==> config.mk <==
export PLATFORM = asap7
export DESIGN_NAME = stego_lsb_extractor
export DESIGN_NICKNAME = d
export VERILOG_FILES = /design/src/rtl/stego_lsb_extractor.sv
export SDC_FILE = /design/constraint.sdc
export NUM_CORES = 1
export LEC_CHECK = 0
export BUFFER_PORTS_ARGS = -buffer_cell BUFx2_ASAP7_75t_R
export CAP_MARGIN = 20
export CORE_UTILIZATION = 65
export CORNER = BC
export CTS_CLUSTER_SIZE = 10
export DETAILED_ROUTE_END_ITERATION = 8
export GPL_TIMING_DRIVEN = 0
export PLACE_DENSITY = 0.95
export SLEW_MARGIN = 30
export SYNTH_ARGS = -nofsm -noshare
export SYNTH_HDL_FRONTEND = slang
export SYNTH_SLANG_ARGS = --single-unit
==> constraint.sdc <==
# times in ps, capacitances in fF
create_clock -name clk -period 460 [get_ports clk]
set_input_delay 23 -clock clk [delete_from_list [all_inputs] [get_ports clk]]
set_output_delay 23 -clock clk [all_outputs]
set_load 5 [all_outputs]
==> src/rtl/stego_lsb_extractor.sv <==
// stego_lsb_extractor: recovers a hidden message from the LSBs of a stego pixel
// stream. Bits are packed MSB-first into bytes. The bytes are queued in a show-ahead
// FIFO and handed out over a valid/ready handshake.
// Optional feature: define STEGO_CHECKSUM_EN to add msg_checksum, the running XOR
// of every byte recovered in the current run.
module stego_lsb_extractor #(
    parameter int unsigned FIFO_DEPTH = 4,
    parameter int unsigned LEN_W      = 8
) (
    input  logic             clk,
    input  logic             HRESETn,
    input  logic             start,
    input  logic [LEN_W-1:0] msg_len,
    input  logic             pix_valid,
    input  logic [7:0]       pix_data,
    output logic             pix_ready,
    output logic             msg_valid,
    output logic [7:0]       msg_byte,
    input  logic             msg_ready,
    output logic             busy,
    output logic             done
`ifdef STEGO_CHECKSUM_EN
    ,
    output logic [7:0]       msg_checksum
`endif
);

    localparam int unsigned AW = (FIFO_DEPTH > 1) ? $clog2(FIFO_DEPTH) : 1;
    localparam int unsigned PW = AW + 1;

    localparam logic [1:0] S_IDLE    = 2'd0;
    localparam logic [1:0] S_EXTRACT = 2'd1;
    localparam logic [1:0] S_DRAIN   = 2'd2;
    localparam logic [1:0] S_DONE    = 2'd3;

    logic [1:0]       state_q, state_d;
    logic [6:0]       shreg_q, shreg_d;
    logic [2:0]       bit_cnt_q, bit_cnt_d;
    logic [LEN_W-1:0] byte_cnt_q, byte_cnt_d;
    logic [LEN_W-1:0] len_q, len_d;
    logic [PW-1:0]    wr_ptr_q, wr_ptr_d;
    logic [PW-1:0]    rd_ptr_q, rd_ptr_d;
    logic [7:0]       mem_q [FIFO_DEPTH];
    logic [7:0]       mem_d [FIFO_DEPTH];
    logic [7:0]       csum_q, csum_d;

    logic       fifo_full, fifo_empty;
    logic       accept, push, pop, last_byte;
    logic [7:0] new_byte;
    logic       unused_pix_hi;

    // FIFO status, handshakes and the byte being completed this cycle
    always_comb begin
        fifo_empty    = (wr_ptr_q == rd_ptr_q);
        fifo_full     = (wr_ptr_q[AW-1:0] == rd_ptr_q[AW-1:0]) &&
                        (wr_ptr_q[AW] != rd_ptr_q[AW]);
        pix_ready     = (state_q == S_EXTRACT) && !fifo_full;
        accept        = pix_valid && pix_ready;
        push          = accept && (bit_cnt_q == 3'd7);
        new_byte      = {shreg_q, pix_data[0]};
        last_byte     = push && ((byte_cnt_q + LEN_W'(1)) == len_q);
        msg_valid     = !fifo_empty;
        msg_byte      = mem_q[rd_ptr_q[AW-1:0]];
        pop           = msg_valid && msg_ready;
        busy          = (state_q != S_IDLE);
        done          = (state_q == S_DONE);
        unused_pix_hi = ^pix_data[7:1];
    end

    // Next-state: run control, bit assembly, FIFO pointers and storage
    always_comb begin
        state_d    = state_q;
        shreg_d    = shreg_q;
        bit_cnt_d  = bit_cnt_q;
        byte_cnt_d = byte_cnt_q;
        len_d      = len_q;
        csum_d     = csum_q;
        mem_d      = mem_q;
        wr_ptr_d   = wr_ptr_q + PW'(push);
        rd_ptr_d   = rd_ptr_q + PW'(pop);

        if (push) begin
            mem_d[wr_ptr_q[AW-1:0]] = new_byte;
        end

        case (state_q)
            S_IDLE: begin
                if (start) begin
                    len_d      = msg_len;
                    shreg_d    = '0;
                    bit_cnt_d  = '0;
                    byte_cnt_d = '0;
                    csum_d     = '0;
                    state_d    = (msg_len == '0) ? S_DONE : S_EXTRACT;
                end
            end
            S_EXTRACT: begin
                if (accept) begin
                    shreg_d   = {shreg_q[5:0], pix_data[0]};
                    bit_cnt_d = bit_cnt_q + 3'd1;
                end
                if (push) begin
                    byte_cnt_d = byte_cnt_q + LEN_W'(1);
                    csum_d     = csum_q ^ new_byte;
                end
                if (last_byte) begin
                    state_d = S_DRAIN;
                end
            end
            S_DRAIN: begin
                if (fifo_empty) begin
                    state_d = S_DONE;
                end
            end
            default: begin
                state_d = S_IDLE;
            end
        endcase
    end

    // State registers; reset discards partial bits and any buffered bytes
    always_ff @(posedge clk or negedge HRESETn) begin
        if (!HRESETn) begin
            state_q    <= S_IDLE;
            shreg_q    <= '0;
            bit_cnt_q  <= '0;
            byte_cnt_q <= '0;
            len_q      <= '0;
            wr_ptr_q   <= '0;
            rd_ptr_q   <= '0;
            csum_q     <= '0;
            for (int unsigned i = 0; i < FIFO_DEPTH; i++) begin
                mem_q[i] <= '0;
            end
        end else begin
            state_q    <= state_d;
            shreg_q    <= shreg_d;
            bit_cnt_q  <= bit_cnt_d;
            byte_cnt_q <= byte_cnt_d;
            len_q      <= len_d;
            wr_ptr_q   <= wr_ptr_d;
            rd_ptr_q   <= rd_ptr_d;
            csum_q     <= csum_d;
            for (int unsigned i = 0; i < FIFO_DEPTH; i++) begin
                mem_q[i] <= mem_d[i];
            end
        end
    end

`ifdef STEGO_CHECKSUM_EN
    // Checksum output reflects the running XOR register directly
    always_comb begin
        msg_checksum = csum_q;
    end
`endif

endmodule
### After elaboration in Yosys (flattened, before gate mapping)

Cells that the tools add are included.

| word-level totals | value |
|---|---|
| register bits after elaboration | 66 |
| input port bits | 21 |
| output and inout port bits | 12 |
| logic and storage cells | 70 |

| operators by class | value |
|---|---|
| $add $sub $neg | 4 |
| magnitude comparators | 3 |
| equal/unequal tests | 13 |
| muxes and demuxes | 20 |
| bitwise operators | 2 |
| reductions and logical operators | 17 |

Operator list:

| operator | number |
|---|---|
| $mux 8 | 5 |
| $bwmux 32 | 1 |
| $bmux 8 s2 | 1 |
| $demux 8 s2 | 1 |
| $pmux 8 s2 | 1 |
| $mux 7 | 2 |
| $pmux 7 s2 | 1 |
| $ne 2x2->1 const B | 5 |
| $reduce_and 3->1 | 3 |
| $add 8x1->8 const B | 1 |
| $eq 8x8->1 | 1 |
| $logic_not 8->1 | 1 |
| $mux 2 | 4 |
| $logic_and 1x1->1 | 7 |
| $add 3x1->3 | 2 |
| $ge 3x3->1 const B | 2 |
| $mux 3 | 2 |
| $not 2->3 | 2 |
| $pmux 2 s3 | 1 |
| $pmux 3 s2 | 1 |
| $eq 2x2->1 const B | 2 |
| $reduce_bool 2->1 | 2 |
| $add 3x1->3 const B | 1 |
| $eq 3x3->1 | 1 |
| 8 further kinds | 9 |

### Longest topological paths before layout

Gate-level depths: netlist (run 1).

| depth | value |
|---|---|
| depth in word-level cells | 9 |
| depth in mapped cells | 9 |

### Worst setup path after synthesis (run 1)

OpenSTA, ideal clock, no wires.

| timing path | value |
|---|---|
| path type | register -> register |
| start | register rd_ptr_q[0] |
| end | register wr_ptr_q[2] |
| setup time | 14.7 ps |
| data arrival time | 209.0 ps |
| slack | 236.4 ps |
| cell stages (with the launch flop) | 9 |
| path buffers | 3 |
| period minus slack after synthesis | 223.6 ps |
| cell sequence | DFFASRHQNx1 BUFx2 XNOR2x2 NAND3x1 AND2x2 AND3x1 BUFx2 BUFx3 XNOR2x2 |

| on the way | value |
|---|---|
| cells in the longest elaborated chain, start to end | 7 |

RTL lines:

| item | RTL line | text |
|---|---|---|
| start: declaration | 42 | `logic [PW-1:0] rd_ptr_q, rd_ptr_d;` |
| start signal: assignment | 142 | `rd_ptr_q <= rd_ptr_d;` |
| $eq 2x2->1 | 55 | `fifo_full = (wr_ptr_q[AW-1:0] == rd_ptr_q[AW-1:0]) &&` |
| $logic_and 1x1->1 | 55 |  |
| $logic_not 1->1 | 57 | `pix_ready = (state_q == S_EXTRACT) && !fifo_full;` |
| $logic_and 1x1->1 | 57 |  |
| $logic_and 1x1->1 | 58 | `accept = pix_valid && pix_ready;` |
| $logic_and 1x1->1 | 59 | `push = accept && (bit_cnt_q == 3'd7);` |
| $add 3x1->3 | 79 | `wr_ptr_d = wr_ptr_q + PW'(push);` |
| named net wr_ptr_d[2] | 41 | `logic [PW-1:0] wr_ptr_q, wr_ptr_d;` |
| end signal: assignment | 141 | `wr_ptr_q <= wr_ptr_d;` |
| end: declaration | 41 |  |

The timed path passes the listed nets, and every way through them passes these cells.
A chain may end at the register's enable or synchronous reset.

### Worst setup path after layout (run 1)

| timing path | value |
|---|---|
| start | register rd_ptr_q[0] |
| end | register mem_q[24] in the netlist's numbering |

| on the way | value |
|---|---|
| cells in the longest elaborated chain, start to end | 6 |

RTL lines:

| item | RTL line | text |
|---|---|---|
| $eq 2x2->1 | 55 |  |
| $logic_and 1x1->1 | 55 |  |
| $logic_not 1->1 | 57 |  |
| $logic_and 1x1->1 | 57 |  |
| $logic_and 1x1->1 | 58 |  |
| $logic_and 1x1->1 | 59 |  |
| end signal: indexed assignment | 145 | `mem_q[i] <= mem_d[i];` |
| end: declaration | 43 | `logic [7:0] mem_q [FIFO_DEPTH];` |

No other way between the ends.

==> results of run 1 <==
-- flip-flops by register name (all words and copies together) (netlist names) --
| name | flops |
|---|---|
| len_q | 8 |
| shreg_q | 7 |
| rd_ptr_q | 3 |
| wr_ptr_q | 3 |
| byte_cnt_q | 8 |
| bit_cnt_q | 3 |
| mem_q | 32 |
| state_q | 2 |
-- cell usage after synthesis --
master | number | area share
AOI21x1 | 23 | 0.051
INVx1 | 29 | 0.024
BUFx6f | 2 | 0.0056
OA21x2 | 14 | 0.027
OAI21x1 | 20 | 0.044
OR3x1 | 14 | 0.023
TIEHIx1 | 1 | 0.00083
AO32x1 | 2 | 0.0044
AO211x2 | 1 | 0.0044
BUFx2 | 18 | 0.025
XNOR2x2 | 12 | 0.037
NAND3x1 | 1 | 0.0031
OA211x2 | 8 | 0.018
XOR2x2 | 5 | 0.015
OR3x2 | 1 | 0.0019
AND3x1 | 12 | 0.020
NAND2x1 | 23 | 0.038
XNOR2x1 | 1 | 0.0033
OR2x2 | 8 | 0.013
DFFASRHQNx1 | 66 | 0.48
AND4x1 | 1 | 0.0019
AO21x1 | 35 | 0.058
BUFx3 | 2 | 0.0033
AND2x2 | 33 | 0.055
OR4x1 | 7 | 0.014
AND5x1 | 2 | 0.0044
NOR2x1 | 12 | 0.020
OR5x1 | 3 | 0.0067
-- power by group --
group	internal, mW	leakage [nW]	switching, mW
combinational	0.215	25.8	0.239
sequential	0.237	7.62	0.0503
clock	0.0647	1.11	0.0811
total	0.517	34.5	0.370
-- final cells by class --
type,count,area share
well taps,64,0.0299
clock buffers,13,0.0203
multi-input cells,238,0.390
repair buffers,46,0.0606
clock inverters,3,0.00396
flip-flops and latches,66,0.400
plain buffers,22,0.0285
inverters,29,0.0203
tie cells,66,0.0462
-- worst max path at each step --
stage                              to   startpoint  cells after the start
final                       mem_q[24]  rd_ptr_q[0]                      8
after global routing      msg_byte[6]  rd_ptr_q[1]                      5
after CTS                 msg_byte[6]  rd_ptr_q[1]                      5
after detailed placement    mem_q[24]  rd_ptr_q[0]                      8
after global placement      mem_q[24]  rd_ptr_q[0]                      8
after floorplan           wr_ptr_q[2]  rd_ptr_q[0]                      8
-- per-layer routing --
metal / GRT usage / share of wire / vias up
M7: 0 / 0 / -
M6: 0 / 0 / 0
M5: 0.0364 / 0.030 / 0
M4: 0.0228 / 0.14 / 36
M3: 0.215 / 0.50 / 380
M2: 0.263 / 0.33 / 2064
M1: - / - / 1370
-- timing repair --
| action | CTS | global route |
|---|---|---|
| endpoints found under the hold margin | 12 | 20 |
| setup buffers | 0 | 0 |
| hold buffers | 16 | 3 |
-- placed cells by master (no fill, tap or decap), types with 20 or more instances in the layout --
cell type	n
TIEHIx1	66
OAI21x1	20
NAND2x1	23
BUFx2	73
AND2x2	33
INVx1	29
DFFASRHQNx1	66
AOI21x1	23
AO21x1	35
-- cell families (layout without fill, tap and decap cells) --
group / Yosys count / count (layout)
buf+inv: 51 / 113
flops: 66 / 66
xor+xnor: 18 / 18
compound gates: 103 / 103
simple gates: 117 / 117
other cells: 1 / 66
-- critical path, delay by kind of cell (launching register included) --
kind                   cells  cell delay [ps]
flip-flops                 1               42
buffers and inverters      2               49
AO/OA/AOI/OAI              1               11
XOR/XNOR                   1               32
AND/OR/NAND/NOR            4               99
-- per-stage QoR --
step	setup slack (ps)	util	hold WS, ps	std cells	power, mW
after floorplan	236	-	6.10	421	0.658
after global placement	222	0.767	37.9	510	0.727
after detailed placement	219	0.767	38.1	510	0.735
after CTS	213	0.802	1.99	542	0.879
after global routing	201	0.812	1.63	547	0.911
final	210	0.812	3.66	547	0.887
==> impl_metrics.prom, run 1 <==
# TYPE chip_impl_metric gauge
chip_impl_info{name="outcome",value="finished, final reports clean"} 1
chip_impl_metric{name="post_synth_num_cell_types",unit=""} 28
chip_impl_metric{name="grt_start_max_net_pins",unit=""} 67
chip_impl_info{name="critical_path.cell_chain",value="BUFx2 > XNOR2x2 > NAND3x1 > AND2x2 > BUFx2 > AND3x1 > AND2x2 > AO21x1"} 1
chip_impl_metric{name="nNetsFinal",unit=""} 499
chip_impl_metric{name="power.ir.vdd_worst",unit="uV"} 3670
chip_impl_metric{name="dr.first_iter.drc_count",unit=""} 111
chip_impl_metric{name="worst-endpoint-required",unit="ps"} 493
chip_impl_metric{name="insertedDiodeCount",unit=""} 0
chip_impl_metric{name="critical-path-max-stage-delay",unit="ps"} 42
chip_impl_metric{name="arrival",unit="ps"} 283
chip_impl_info{name="cts.root.buffer_cell",value="BUFx2"} 1
chip_impl_metric{name="synth_cells",unit=""} 356
chip_impl_metric{name="post-route-period-util",unit=""} 0.544
chip_impl_metric{name="synth-adder-area-share",unit=""} 0
chip_impl_metric{name="worst-r2r-setup-slack",unit="ps"} 210
chip_impl_info{name="unrepaired_setup_endpoints_after_global_routing",value="no"} 1
chip_impl_metric{name="timing.reg2reg.worst_path_depth",unit=""} 8
chip_impl_metric{name="setup_tns",unit="ps"} 0
chip_impl_metric{name="final-setup-viol-count",unit=""} 0
chip_impl_metric{name="grt_overflow_total",unit=""} 0
chip_impl_info{name="min_delay_worst_endpoint",value="state_q[0]"} 1
chip_impl_info{name="main_combinational_cell_family_by_area_after_synthesis",value="compound AO/OA/AOI/OAI gates"} 1
chip_impl_metric{name="grt_first_pass_wirelength",unit="um"} 1700
chip_impl_info{name="critical_path.startpoint_type",value="flop"} 1
chip_impl_metric{name="finalClockSkew",unit="ps"} 4.18
chip_impl_metric{name="wl_m4",unit="um"} 144
chip_impl_metric{name="timing.hold.worst_path_depth",unit=""} 4
chip_impl_metric{name="worst_slew_margin_relative_to_its_limit",unit=""} 0.747
chip_impl_metric{name="place_area",unit="um^2"} 59.0
chip_impl_metric{name="via_per_inst",unit=""} 7.04
chip_impl_info{name="hp_class",value="input pin to flop"} 1
chip_impl_metric{name="netlist_area",unit="um^2"} 52.5
chip_impl_metric{name="numClockSinks",unit=""} 66
chip_impl_metric{name="timing_worst_slew_pin_value",unit="ps"} 81.0
chip_impl_metric{name="gpl.final_weighted_congestion",unit=""} 0.552
chip_impl_metric{name="place_hpwl",unit="um"} 696
chip_impl_metric{name="syn2layout_area_growth",unit="%"} 19.1
chip_impl_metric{name="grtUsageTotal",unit=""} 0.109
chip_impl_metric{name="routed-via-count",unit=""} 3850
chip_impl_metric{name="ant_nets",unit=""} 0
chip_impl_metric{name="cell_leakage_power",unit="nW"} 34.5
chip_impl_metric{name="first_global_vias",unit=""} 3460
chip_impl_metric{name="final_design_area_no_fill",unit="um^2"} 62.5
chip_impl_info{name="timing.rr.start",value="rd_ptr_q[0]"} 1
chip_impl_metric{name="die_area",unit="um^2"} 121
chip_impl_metric{name="avgSynthCellArea",unit="um^2"} 0.147
chip_impl_metric{name="synth-seq-cells",unit=""} 66
chip_impl_metric{name="yosysWarnings",unit=""} 1
chip_impl_metric{name="dieHeight",unit="um"} 11.0
chip_impl_metric{name="wl_per_cell",unit="um"} 1.92
chip_impl_metric{name="drc_viols",unit=""} 0
chip_impl_metric{name="critical_path.max_fanout",unit=""} 10
chip_impl_metric{name="cap_viol_max_count",unit=""} 0
chip_impl_metric{name="die_width",unit="um"} 11.0
chip_impl_metric{name="drt-total-wl",unit="um"} 1050
chip_impl_metric{name="core_area",unit="um^2"} 77.0
chip_impl_metric{name="min_period",unit="ps"} 250
chip_impl_metric{name="fmax",unit="MHz"} 4000
chip_impl_info{name="worstSetupEndpointType",value="flop"} 1
chip_impl_metric{name="initial_utilization",unit=""} 0.682
chip_impl_info{name="tritoncts",value="built"} 1
chip_impl_metric{name="final_max_slew_viol_count",unit=""} 0
chip_impl_metric{name="boundaryPins",unit=""} 33
chip_impl_metric{name="hold_viol",unit=""} 0
chip_impl_metric{name="synth_simple_gate_area_share",unit=""} 0.202
chip_impl_metric{name="rows",unit=""} 32
chip_impl_metric{name="path_clk_slew",unit="ps"} 25
chip_impl_metric{name="cts.htree.levels",unit=""} 3
chip_impl_info{name="critical_path.reg2reg.endpoint",value="mem_q[24]"} 1
chip_impl_info{name="min-delay-start",value="start"} 1
chip_impl_metric{name="post_cts_resized",unit=""} 0
chip_impl_metric{name="yosysSeqAreaShare",unit=""} 0.477
chip_impl_metric{name="synth-compound-area-share",unit=""} 0.208
chip_impl_info{name="startpoint_to_endpoint_class_of_the_critical_path",value="flop to flop"} 1
chip_impl_metric{name="total_area_of_multi_input_combinational_cells",unit="um^2"} 24.4
chip_impl_metric{name="power-per-cell-area",unit="nW/um^2"} 14200
chip_impl_metric{name="ff_latch_area",unit="um^2"} 25.0
chip_impl_metric{name="m3_routed_wirelength",unit="um"} 522
chip_impl_metric{name="placement.io_buffers",unit=""} 25
chip_impl_metric{name="clkLatencyLatePin",unit="ps"} 46
chip_impl_metric{name="wl_m2",unit="um"} 352
chip_impl_metric{name="cts_max_path_buffers",unit=""} 2
chip_impl_metric{name="synthXorXnorAreaFrac",unit=""} 0.0553
chip_impl_info{name="slowest_stage",value="DFFASRHQNx1"} 1
chip_impl_metric{name="first_pass_iteration_count_of_the_detailed_router",unit=""} 4
chip_impl_metric{name="layout-drive-gt1-share",unit=""} 0.344
chip_impl_metric{name="cts_inserted_buffers",unit=""} 9
chip_impl_metric{name="fillCellCount",unit=""} 297
(Power assumes the default switching activity.)
==> inputs of run 2 (changes only) <==
--- a/config.mk
+++ b/config.mk
@@ -7,12 +7,12 @@
 export LEC_CHECK = 0
 export BUFFER_PORTS_ARGS = -buffer_cell BUFx2_ASAP7_75t_R
 export CAP_MARGIN = 20
-export CORE_UTILIZATION = 65
+export CORE_UTILIZATION = 54
 export CORNER = BC
 export CTS_CLUSTER_SIZE = 10
 export DETAILED_ROUTE_END_ITERATION = 8
 export GPL_TIMING_DRIVEN = 0
-export PLACE_DENSITY = 0.95
+export PLACE_DENSITY = 0.86
 export SLEW_MARGIN = 30
 export SYNTH_ARGS = -nofsm -noshare
 export SYNTH_HDL_FRONTEND = slang
==> constraint.sdc (replaced) <==
# times in ps, capacitances in fF
create_clock -name clk -period 200 [get_ports clk]
set_input_delay 10 -clock clk [delete_from_list [all_inputs] [get_ports clk]]
set_output_delay 10 -clock clk [all_outputs]
set_load 5 [all_outputs]
==> run 2 against run 1 <==
Against the previous run:
- the run now ends with negative setup slack unresolved
- setup slack worse by 230 ps
- critical path depth fell by 1
- flip-flop and latch count unchanged
- clock skew grew 0.54 ps
- global-route usage is 0.63 points lower
- sequential power rose by 130%
- clock power increased by 130%
- via count up 10%
- hold slack better by 0.91 ps
- first-iteration DRC count is 20% lower
- cell count is 12% higher
==> impl_metrics.prom, run 2 (synthesis results as in run 1) <==
# TYPE chip_impl_metric gauge
chip_impl_metric{name="ant_nets",unit=""} 0
chip_impl_metric{name="final_max_slew_viol_count",unit=""} 0
chip_impl_info{name="reg.largest.list",value="mem_q (32), byte_cnt_q (8), len_q (8)"} 1
chip_impl_metric{name="power.ir.vdd_worst",unit="uV"} 10000
chip_impl_metric{name="cell_leakage_power",unit="nW"} 47.3
chip_impl_metric{name="arrival",unit="ps"} 262
chip_impl_info{name="hp_class",value="input pin to flop"} 1
chip_impl_metric{name="dr.first_iter.drc_count",unit=""} 89
chip_impl_metric{name="initial_utilization",unit=""} 0.550
chip_impl_metric{name="critical_path.n_buffers_inverters",unit=""} 1
chip_impl_metric{name="critical_path.max_fanout",unit=""} 3
chip_impl_metric{name="grt_start_max_net_pins",unit=""} 67
chip_impl_metric{name="layout-drive-gt1-share",unit=""} 0.441
chip_impl_info{name="max_flop_register",value="mem_q"} 1
chip_impl_metric{name="gpl.final_weighted_congestion",unit=""} 0.528
chip_impl_metric{name="setup_slack",unit="ps"} -18.3
chip_impl_metric{name="grtUsageTotal",unit=""} 0.103
chip_impl_metric{name="die_width",unit="um"} 11.9
chip_impl_info{name="worstSetupEndpointType",value="flop"} 1
chip_impl_metric{name="via_per_inst",unit=""} 6.92
chip_impl_metric{name="hold_viol",unit=""} 0
chip_impl_metric{name="core_area",unit="um^2"} 95.5
chip_impl_metric{name="insertedDiodeCount",unit=""} 0
chip_impl_info{name="unrepaired_setup_endpoints_after_global_routing",value="yes"} 1
chip_impl_metric{name="worst_slew_margin_relative_to_its_limit",unit=""} 0.783
chip_impl_metric{name="grt_overflow_total",unit=""} 0
chip_impl_metric{name="first_global_vias",unit=""} 3667
chip_impl_metric{name="fmax",unit="MHz"} 4580
chip_impl_metric{name="syn2layout_area_growth",unit="%"} 38.3
chip_impl_info{name="slowest_stage",value="DFFASRHQNx1"} 1
chip_impl_metric{name="clkLatencyLatePin",unit="ps"} 47
chip_impl_metric{name="cts_max_path_buffers",unit=""} 2
chip_impl_info{name="outcome",value="finished with violations"} 1
chip_impl_metric{name="rows",unit=""} 36
chip_impl_metric{name="place_hpwl",unit="um"} 716
chip_impl_metric{name="die_area",unit="um^2"} 141
chip_impl_metric{name="nNetsFinal",unit=""} 556
chip_impl_metric{name="final_cell_count_no_fill",unit=""} 612
chip_impl_metric{name="dpl_worst_slack",unit="ps"} -29.2
chip_impl_info{name="failed_checks",value="negative setup slack"} 1
chip_impl_metric{name="post-route-period-util",unit=""} 1.09
chip_impl_info{name="critical_path.startpoint_type",value="flop"} 1
chip_impl_metric{name="wl_per_cell",unit="um"} 2.13
chip_impl_info{name="startpoint_to_endpoint_class_of_the_critical_path",value="flop to flop"} 1
chip_impl_info{name="most-common-layout-cells",value="66 x DFFASRHQNx1, 66 x TIEHIx1, 63 x BUFx2, 38 x BUFx3, 34 x AO21x1"} 1
chip_impl_metric{name="min_period",unit="ps"} 218
chip_impl_metric{name="largest_reg_flops",unit=""} 32
chip_impl_metric{name="path_clk_slew",unit="ps"} 25
chip_impl_metric{name="timing_worst_slew_pin_value",unit="ps"} 69.4
chip_impl_metric{name="dieHeight",unit="um"} 11.9
chip_impl_metric{name="worst-endpoint-required",unit="ps"} 243
chip_impl_info{name="cts.root.buffer_cell",value="BUFx2"} 1
chip_impl_metric{name="cap_viol_max_count",unit=""} 0
chip_impl_metric{name="cts_inserted_buffers",unit=""} 9
chip_impl_metric{name="power-per-cell-area",unit="nW/um^2"} 33000
chip_impl_metric{name="final-setup-viol-count",unit=""} 63
chip_impl_metric{name="drc_viols",unit=""} 0
chip_impl_metric{name="setup_tns",unit="ps"} -488
chip_impl_metric{name="first_pass_iteration_count_of_the_detailed_router",unit=""} 4
chip_impl_metric{name="critical-path-max-stage-delay",unit="ps"} 45
chip_impl_info{name="tritoncts",value="built"} 1
chip_impl_metric{name="placement.io_buffers",unit=""} 25
chip_impl_metric{name="routed-via-count",unit=""} 4237
chip_impl_info{name="path_delay_family",value="simple AND/OR/NAND/NOR gates"} 1
chip_impl_metric{name="boundaryPins",unit=""} 33
chip_impl_metric{name="final_util",unit=""} 0.760
chip_impl_metric{name="numClockSinks",unit=""} 66
chip_impl_metric{name="drt-total-wl",unit="um"} 1310
chip_impl_info{name="critical_path.cell_chain",value="BUFx6f > OR5x1 > OR3x2 > XNOR2x1 > OR4x1 > AO211x2 > AO32x1"} 1
chip_impl_metric{name="final_hold_slack",unit="ps"} 4.57
chip_impl_metric{name="cts.htree.levels",unit=""} 3
chip_impl_metric{name="finalClockSkew",unit="ps"} 4.72
chip_impl_metric{name="dpl.cell_count",unit=""} 518
chip_impl_metric{name="grt_first_pass_wirelength",unit="um"} 1800
[run 2: tightest hold or removal path, stage by stage]
cell and delay, ps:
BUFx2 10, BUFx2 13, INVx1 8, NAND2x1 6, AO32x1 18
[run 2: what timing repair did]
item	CTS	global route
endpoints found under the hold margin	17	24
setup endpoints to repair	55	64
resized for setup	49	35
gates cloned	1	3
hold buffers	27	6
pin swaps	12	14
setup buffers	28	13
[run 2: power by group]
| part | internal [mW] | total (mW) | switching [mW] |
|---|---|---|---|
| combinational | 0.726 | 1.38 | 0.655 |
| sequential | 0.546 | 0.670 | 0.124 |
| clock | 0.154 | 0.343 | 0.189 |
| total | 1.43 | 2.39 | 0.968 |
[run 2: final timing paths]
| kind | from | end | slack (ps) | cells past startpoint |
|---|---|---|---|---|
| min in group asynchronous | HRESETn | mem_q[17] | 6 | 5 |
| max reg2reg | byte_cnt_q[0] | state_q[0] | -18 | 7 |
| min | start | state_q[0] | 5 | 5 |
| min reg2reg | bit_cnt_q[2] | bit_cnt_q[2] | 39 | 1 |
| max in group asynchronous | HRESETn | bit_cnt_q[1] | 151 | 6 |
| max | byte_cnt_q[0] | state_q[0] | -18 | 7 |
[run 2: stage by stage]
stage	cell area, um^2	power [mW]
after floorplan	56.3	1.54
after global placement	60.2	1.70
after detailed placement	60.2	1.72
after CTS	68.4	2.26
after global routing	72.6	2.45
final	72.6	2.39
[run 2: per-layer routing]
layer | track usage | part of all wire | wire (um)
M2 | 0.228 | 0.32 | 413
M3 | 0.225 | 0.54 | 705
M4 | 0.0282 | 0.12 | 160
M5 | 0.0193 | 0.021 | 27
M6 | 0 | 0 | 0
M7 | 0 | 0 | 0
[run 2: cell type report]
class / instances / area [um^2]
multi-input cells: 238 / 26.9
plain buffers: 20 / 2.61
tie cells: 66 / 2.89
clock inverters: 3 / 0.248
flip-flops and latches: 66 / 25.0
well taps: 72 / 2.10
inverters: 29 / 1.34
fillers: 332 / 22.9
repair buffers: 105 / 10.2
clock buffers: 13 / 1.31
==> inputs of run 3 (changes only) <==
==> constraint.sdc (replaced) <==
# times in ps, capacitances in fF
create_clock -name clk -period 200 [get_ports clk]
set_input_delay 10 -clock clk [delete_from_list [all_inputs] [get_ports clk]]
set_output_delay 10 -clock clk [all_outputs]
set_load 2 [all_outputs]
==> run 3 against run 2 <==
Against the previous run:
- first-iteration DRC count is 11% lower
- utilization is 2.9 points lower
- the flow still finishes with violations (negative setup slack)
- non-clock buffer count is 10 lower
- design area is 3.8% lower
- hold slack worse by 2.4 ps
- critical path type unchanged
==> impl_metrics.prom, run 3 (synthesis results as in run 1) <==
# TYPE chip_impl_metric gauge
chip_impl_info{name="outcome",value="finished with violations"} 1
chip_impl_info{name="failed_checks",value="negative setup slack"} 1
chip_impl_metric{name="grtUsageTotal",unit=""} 0.102
chip_impl_metric{name="ff_latch_area",unit="um^2"} 25.0
chip_impl_metric{name="first_global_vias",unit=""} 3709
chip_impl_metric{name="die_area",unit="um^2"} 141
chip_impl_metric{name="die_width",unit="um"} 11.9
chip_impl_metric{name="final_cell_count_no_fill",unit=""} 602
chip_impl_metric{name="syn2layout_area_growth",unit="%"} 33.1
chip_impl_metric{name="boundaryPins",unit=""} 33
chip_impl_info{name="max_flop_register",value="mem_q"} 1
chip_impl_metric{name="final-setup-viol-count",unit=""} 24
chip_impl_metric{name="drt-total-wl",unit="um"} 1140
chip_impl_metric{name="place_area",unit="um^2"} 60.3
chip_impl_metric{name="pwr-share-comb",unit=""} 0.548
chip_impl_metric{name="cap_viol_max_count",unit=""} 0
chip_impl_metric{name="share_seq_of_total_power",unit=""} 0.301
chip_impl_metric{name="path_clk_slew",unit="ps"} 27
chip_impl_metric{name="worst-endpoint-required",unit="ps"} 243
chip_impl_metric{name="final_util",unit=""} 0.732
chip_impl_metric{name="post-route-period-util",unit=""} 1.08
chip_impl_metric{name="first_pass_iteration_count_of_the_detailed_router",unit=""} 4
chip_impl_metric{name="largest_reg_flops",unit=""} 32
chip_impl_metric{name="dr.first_iter.drc_count",unit=""} 79
chip_impl_metric{name="routed-via-count",unit=""} 3991
chip_impl_metric{name="clkLatencyLatePin",unit="ps"} 47
chip_impl_metric{name="rows",unit=""} 36
chip_impl_metric{name="total_area_of_multi_input_combinational_cells",unit="um^2"} 25.7
chip_impl_metric{name="final_design_area_no_fill",unit="um^2"} 69.9
chip_impl_metric{name="insertedDiodeCount",unit=""} 0
chip_impl_metric{name="arrival",unit="ps"} 258
chip_impl_metric{name="power-per-cell-area",unit="nW/um^2"} 31300
chip_impl_metric{name="fmax",unit="MHz"} 4650
chip_impl_metric{name="grt_overflow_total",unit=""} 0
chip_impl_metric{name="cts_inserted_buffers",unit=""} 9
chip_impl_metric{name="core_area",unit="um^2"} 95.5
chip_impl_metric{name="via_per_inst",unit=""} 6.63
chip_impl_metric{name="power.switching",unit="mW"} 0.858
chip_impl_metric{name="dpl.cell_count",unit=""} 518
chip_impl_metric{name="fillCellCount",unit=""} 361
chip_impl_metric{name="final_max_slew_viol_count",unit=""} 0
chip_impl_metric{name="gpl.final_weighted_congestion",unit=""} 0.532
chip_impl_metric{name="nNetsFinal",unit=""} 546
chip_impl_metric{name="clkPwrFrac",unit=""} 0.151
chip_impl_metric{name="cts_max_path_buffers",unit=""} 2
chip_impl_metric{name="finalClockSkew",unit="ps"} 5.64
chip_impl_metric{name="setup_slack",unit="ps"} -15.0
chip_impl_metric{name="cts.htree.levels",unit=""} 3
chip_impl_metric{name="critical_path.max_fanout",unit=""} 5
chip_impl_metric{name="power",unit="mW"} 2.19
chip_impl_metric{name="cell_leakage_power",unit="nW"} 44.0
chip_impl_metric{name="grt_start_max_net_pins",unit=""} 67
chip_impl_metric{name="setup_tns",unit="ps"} -122
chip_impl_metric{name="place_hpwl",unit="um"} 674
chip_impl_metric{name="power.switching_fraction",unit=""} 0.392
chip_impl_info{name="worstSetupEndpointType",value="flop"} 1
chip_impl_metric{name="dpl_worst_slack",unit="ps"} -28.8
chip_impl_metric{name="wl_per_cell",unit="um"} 1.90
chip_impl_metric{name="cell_internal_pwr",unit="mW"} 1.33
chip_impl_info{name="hp_class",value="input pin to flop"} 1
chip_impl_info{name="unrepaired_setup_endpoints_after_global_routing",value="yes"} 1
chip_impl_metric{name="ant_nets",unit=""} 0
chip_impl_metric{name="grt_first_pass_wirelength",unit="um"} 1800
chip_impl_info{name="startpoint_to_endpoint_class_of_the_critical_path",value="flop to flop"} 1
chip_impl_metric{name="hold_viol",unit=""} 0
chip_impl_info{name="reg.largest.list",value="mem_q (32), byte_cnt_q (8), len_q (8)"} 1
chip_impl_info{name="tritoncts",value="built"} 1
chip_impl_info{name="cts.root.buffer_cell",value="BUFx2"} 1
chip_impl_metric{name="dieHeight",unit="um"} 11.9
chip_impl_metric{name="min_period",unit="ps"} 215
chip_impl_metric{name="placement.io_buffers",unit=""} 25
chip_impl_metric{name="final_hold_slack",unit="ps"} 2.22
chip_impl_metric{name="initial_utilization",unit=""} 0.550
chip_impl_metric{name="numClockSinks",unit=""} 66
chip_impl_metric{name="power.ir.vdd_worst",unit="uV"} 11500
chip_impl_metric{name="worst_slew_margin_relative_to_its_limit",unit=""} 0.840
chip_impl_metric{name="layout-drive-gt1-share",unit=""} 0.426
chip_impl_info{name="most-common-layout-cells",value="66 x DFFASRHQNx1, 66 x TIEHIx1, 62 x BUFx2, 35 x BUFx3, 35 x AO21x1"} 1
chip_impl_info{name="critical_path.startpoint_type",value="flop"} 1
chip_impl_metric{name="drc_viols",unit=""} 0
chip_impl_metric{name="timing_worst_slew_pin_value",unit="ps"} 51.3
-- run 3: critical path, cell delays in order, from the launching register on --
cell and delay [ps]:
DFFASRHQNx1 56, OR5x1 43, OR3x2 30, XNOR2x1 16
OR4x1 24, AO211x2 20, AO32x1 22
-- run 3: layer usage --
| layer | share of wire | up-vias | track usage | wire length (um) |
|---|---|---|---|---|
| M7 | 0 | - | 0 | 0 |
| M6 | 0 | 0 | 0 | 0 |
| M5 | 0.016 | 0 | 0.0196 | 18 |
| M4 | 0.13 | 20 | 0.0268 | 152 |
| M3 | 0.53 | 333 | 0.216 | 609 |
| M2 | 0.32 | 2175 | 0.236 | 362 |
| M1 | - | 1463 | - | - |
-- run 3: layout make-up --
cell class	instances	share of cell area
sequential	66	0.358
inverter	29	0.0190
buffer	17	0.0313
clock buffer	11	0.0152
clock inverter	5	0.00605
timing repair buffer	98	0.131
tie	66	0.0413
tap	72	0.0300
multi-input combinational	238	0.368
-- run 3: worst paths after layout --
check	startpoint	to	slack, ps	depth (start not counted)
worst max-delay path	byte_cnt_q[3]	state_q[0]	-15	6
worst max register to register	byte_cnt_q[3]	state_q[0]	-15	6
min in group asynchronous	HRESETn	mem_q[27]	4	5
worst min register to register	bit_cnt_q[2]	bit_cnt_q[2]	38	1
max in group asynchronous	HRESETn	byte_cnt_q[2]	149	6
worst min-delay path	pix_valid	shreg_q[0]	2	4
-- run 3: power groups by stage --
stage / Clock (mW) / Combinational [mW] / Sequential, mW
finish: 0.331 / 1.20 / 0.657
global route: 0.345 / 1.24 / 0.662
CTS: 0.329 / 1.18 / 0.653
detailed placement: 0 / 0.971 / 0.673
global placement: 0 / 0.957 / 0.670
floorplan: 0 / 0.811 / 0.655
-- run 3: what timing repair did --
item                                    in CTS  in global routing
endpoints found under the hold margin       18                 36
endpoints found under the setup margin      54                 61
hold buffers                                29                  5
cloned                                       1                  0
pin swaps                                   14                 11
setup buffers                               30                  6
gates resized for setup                     42                 12
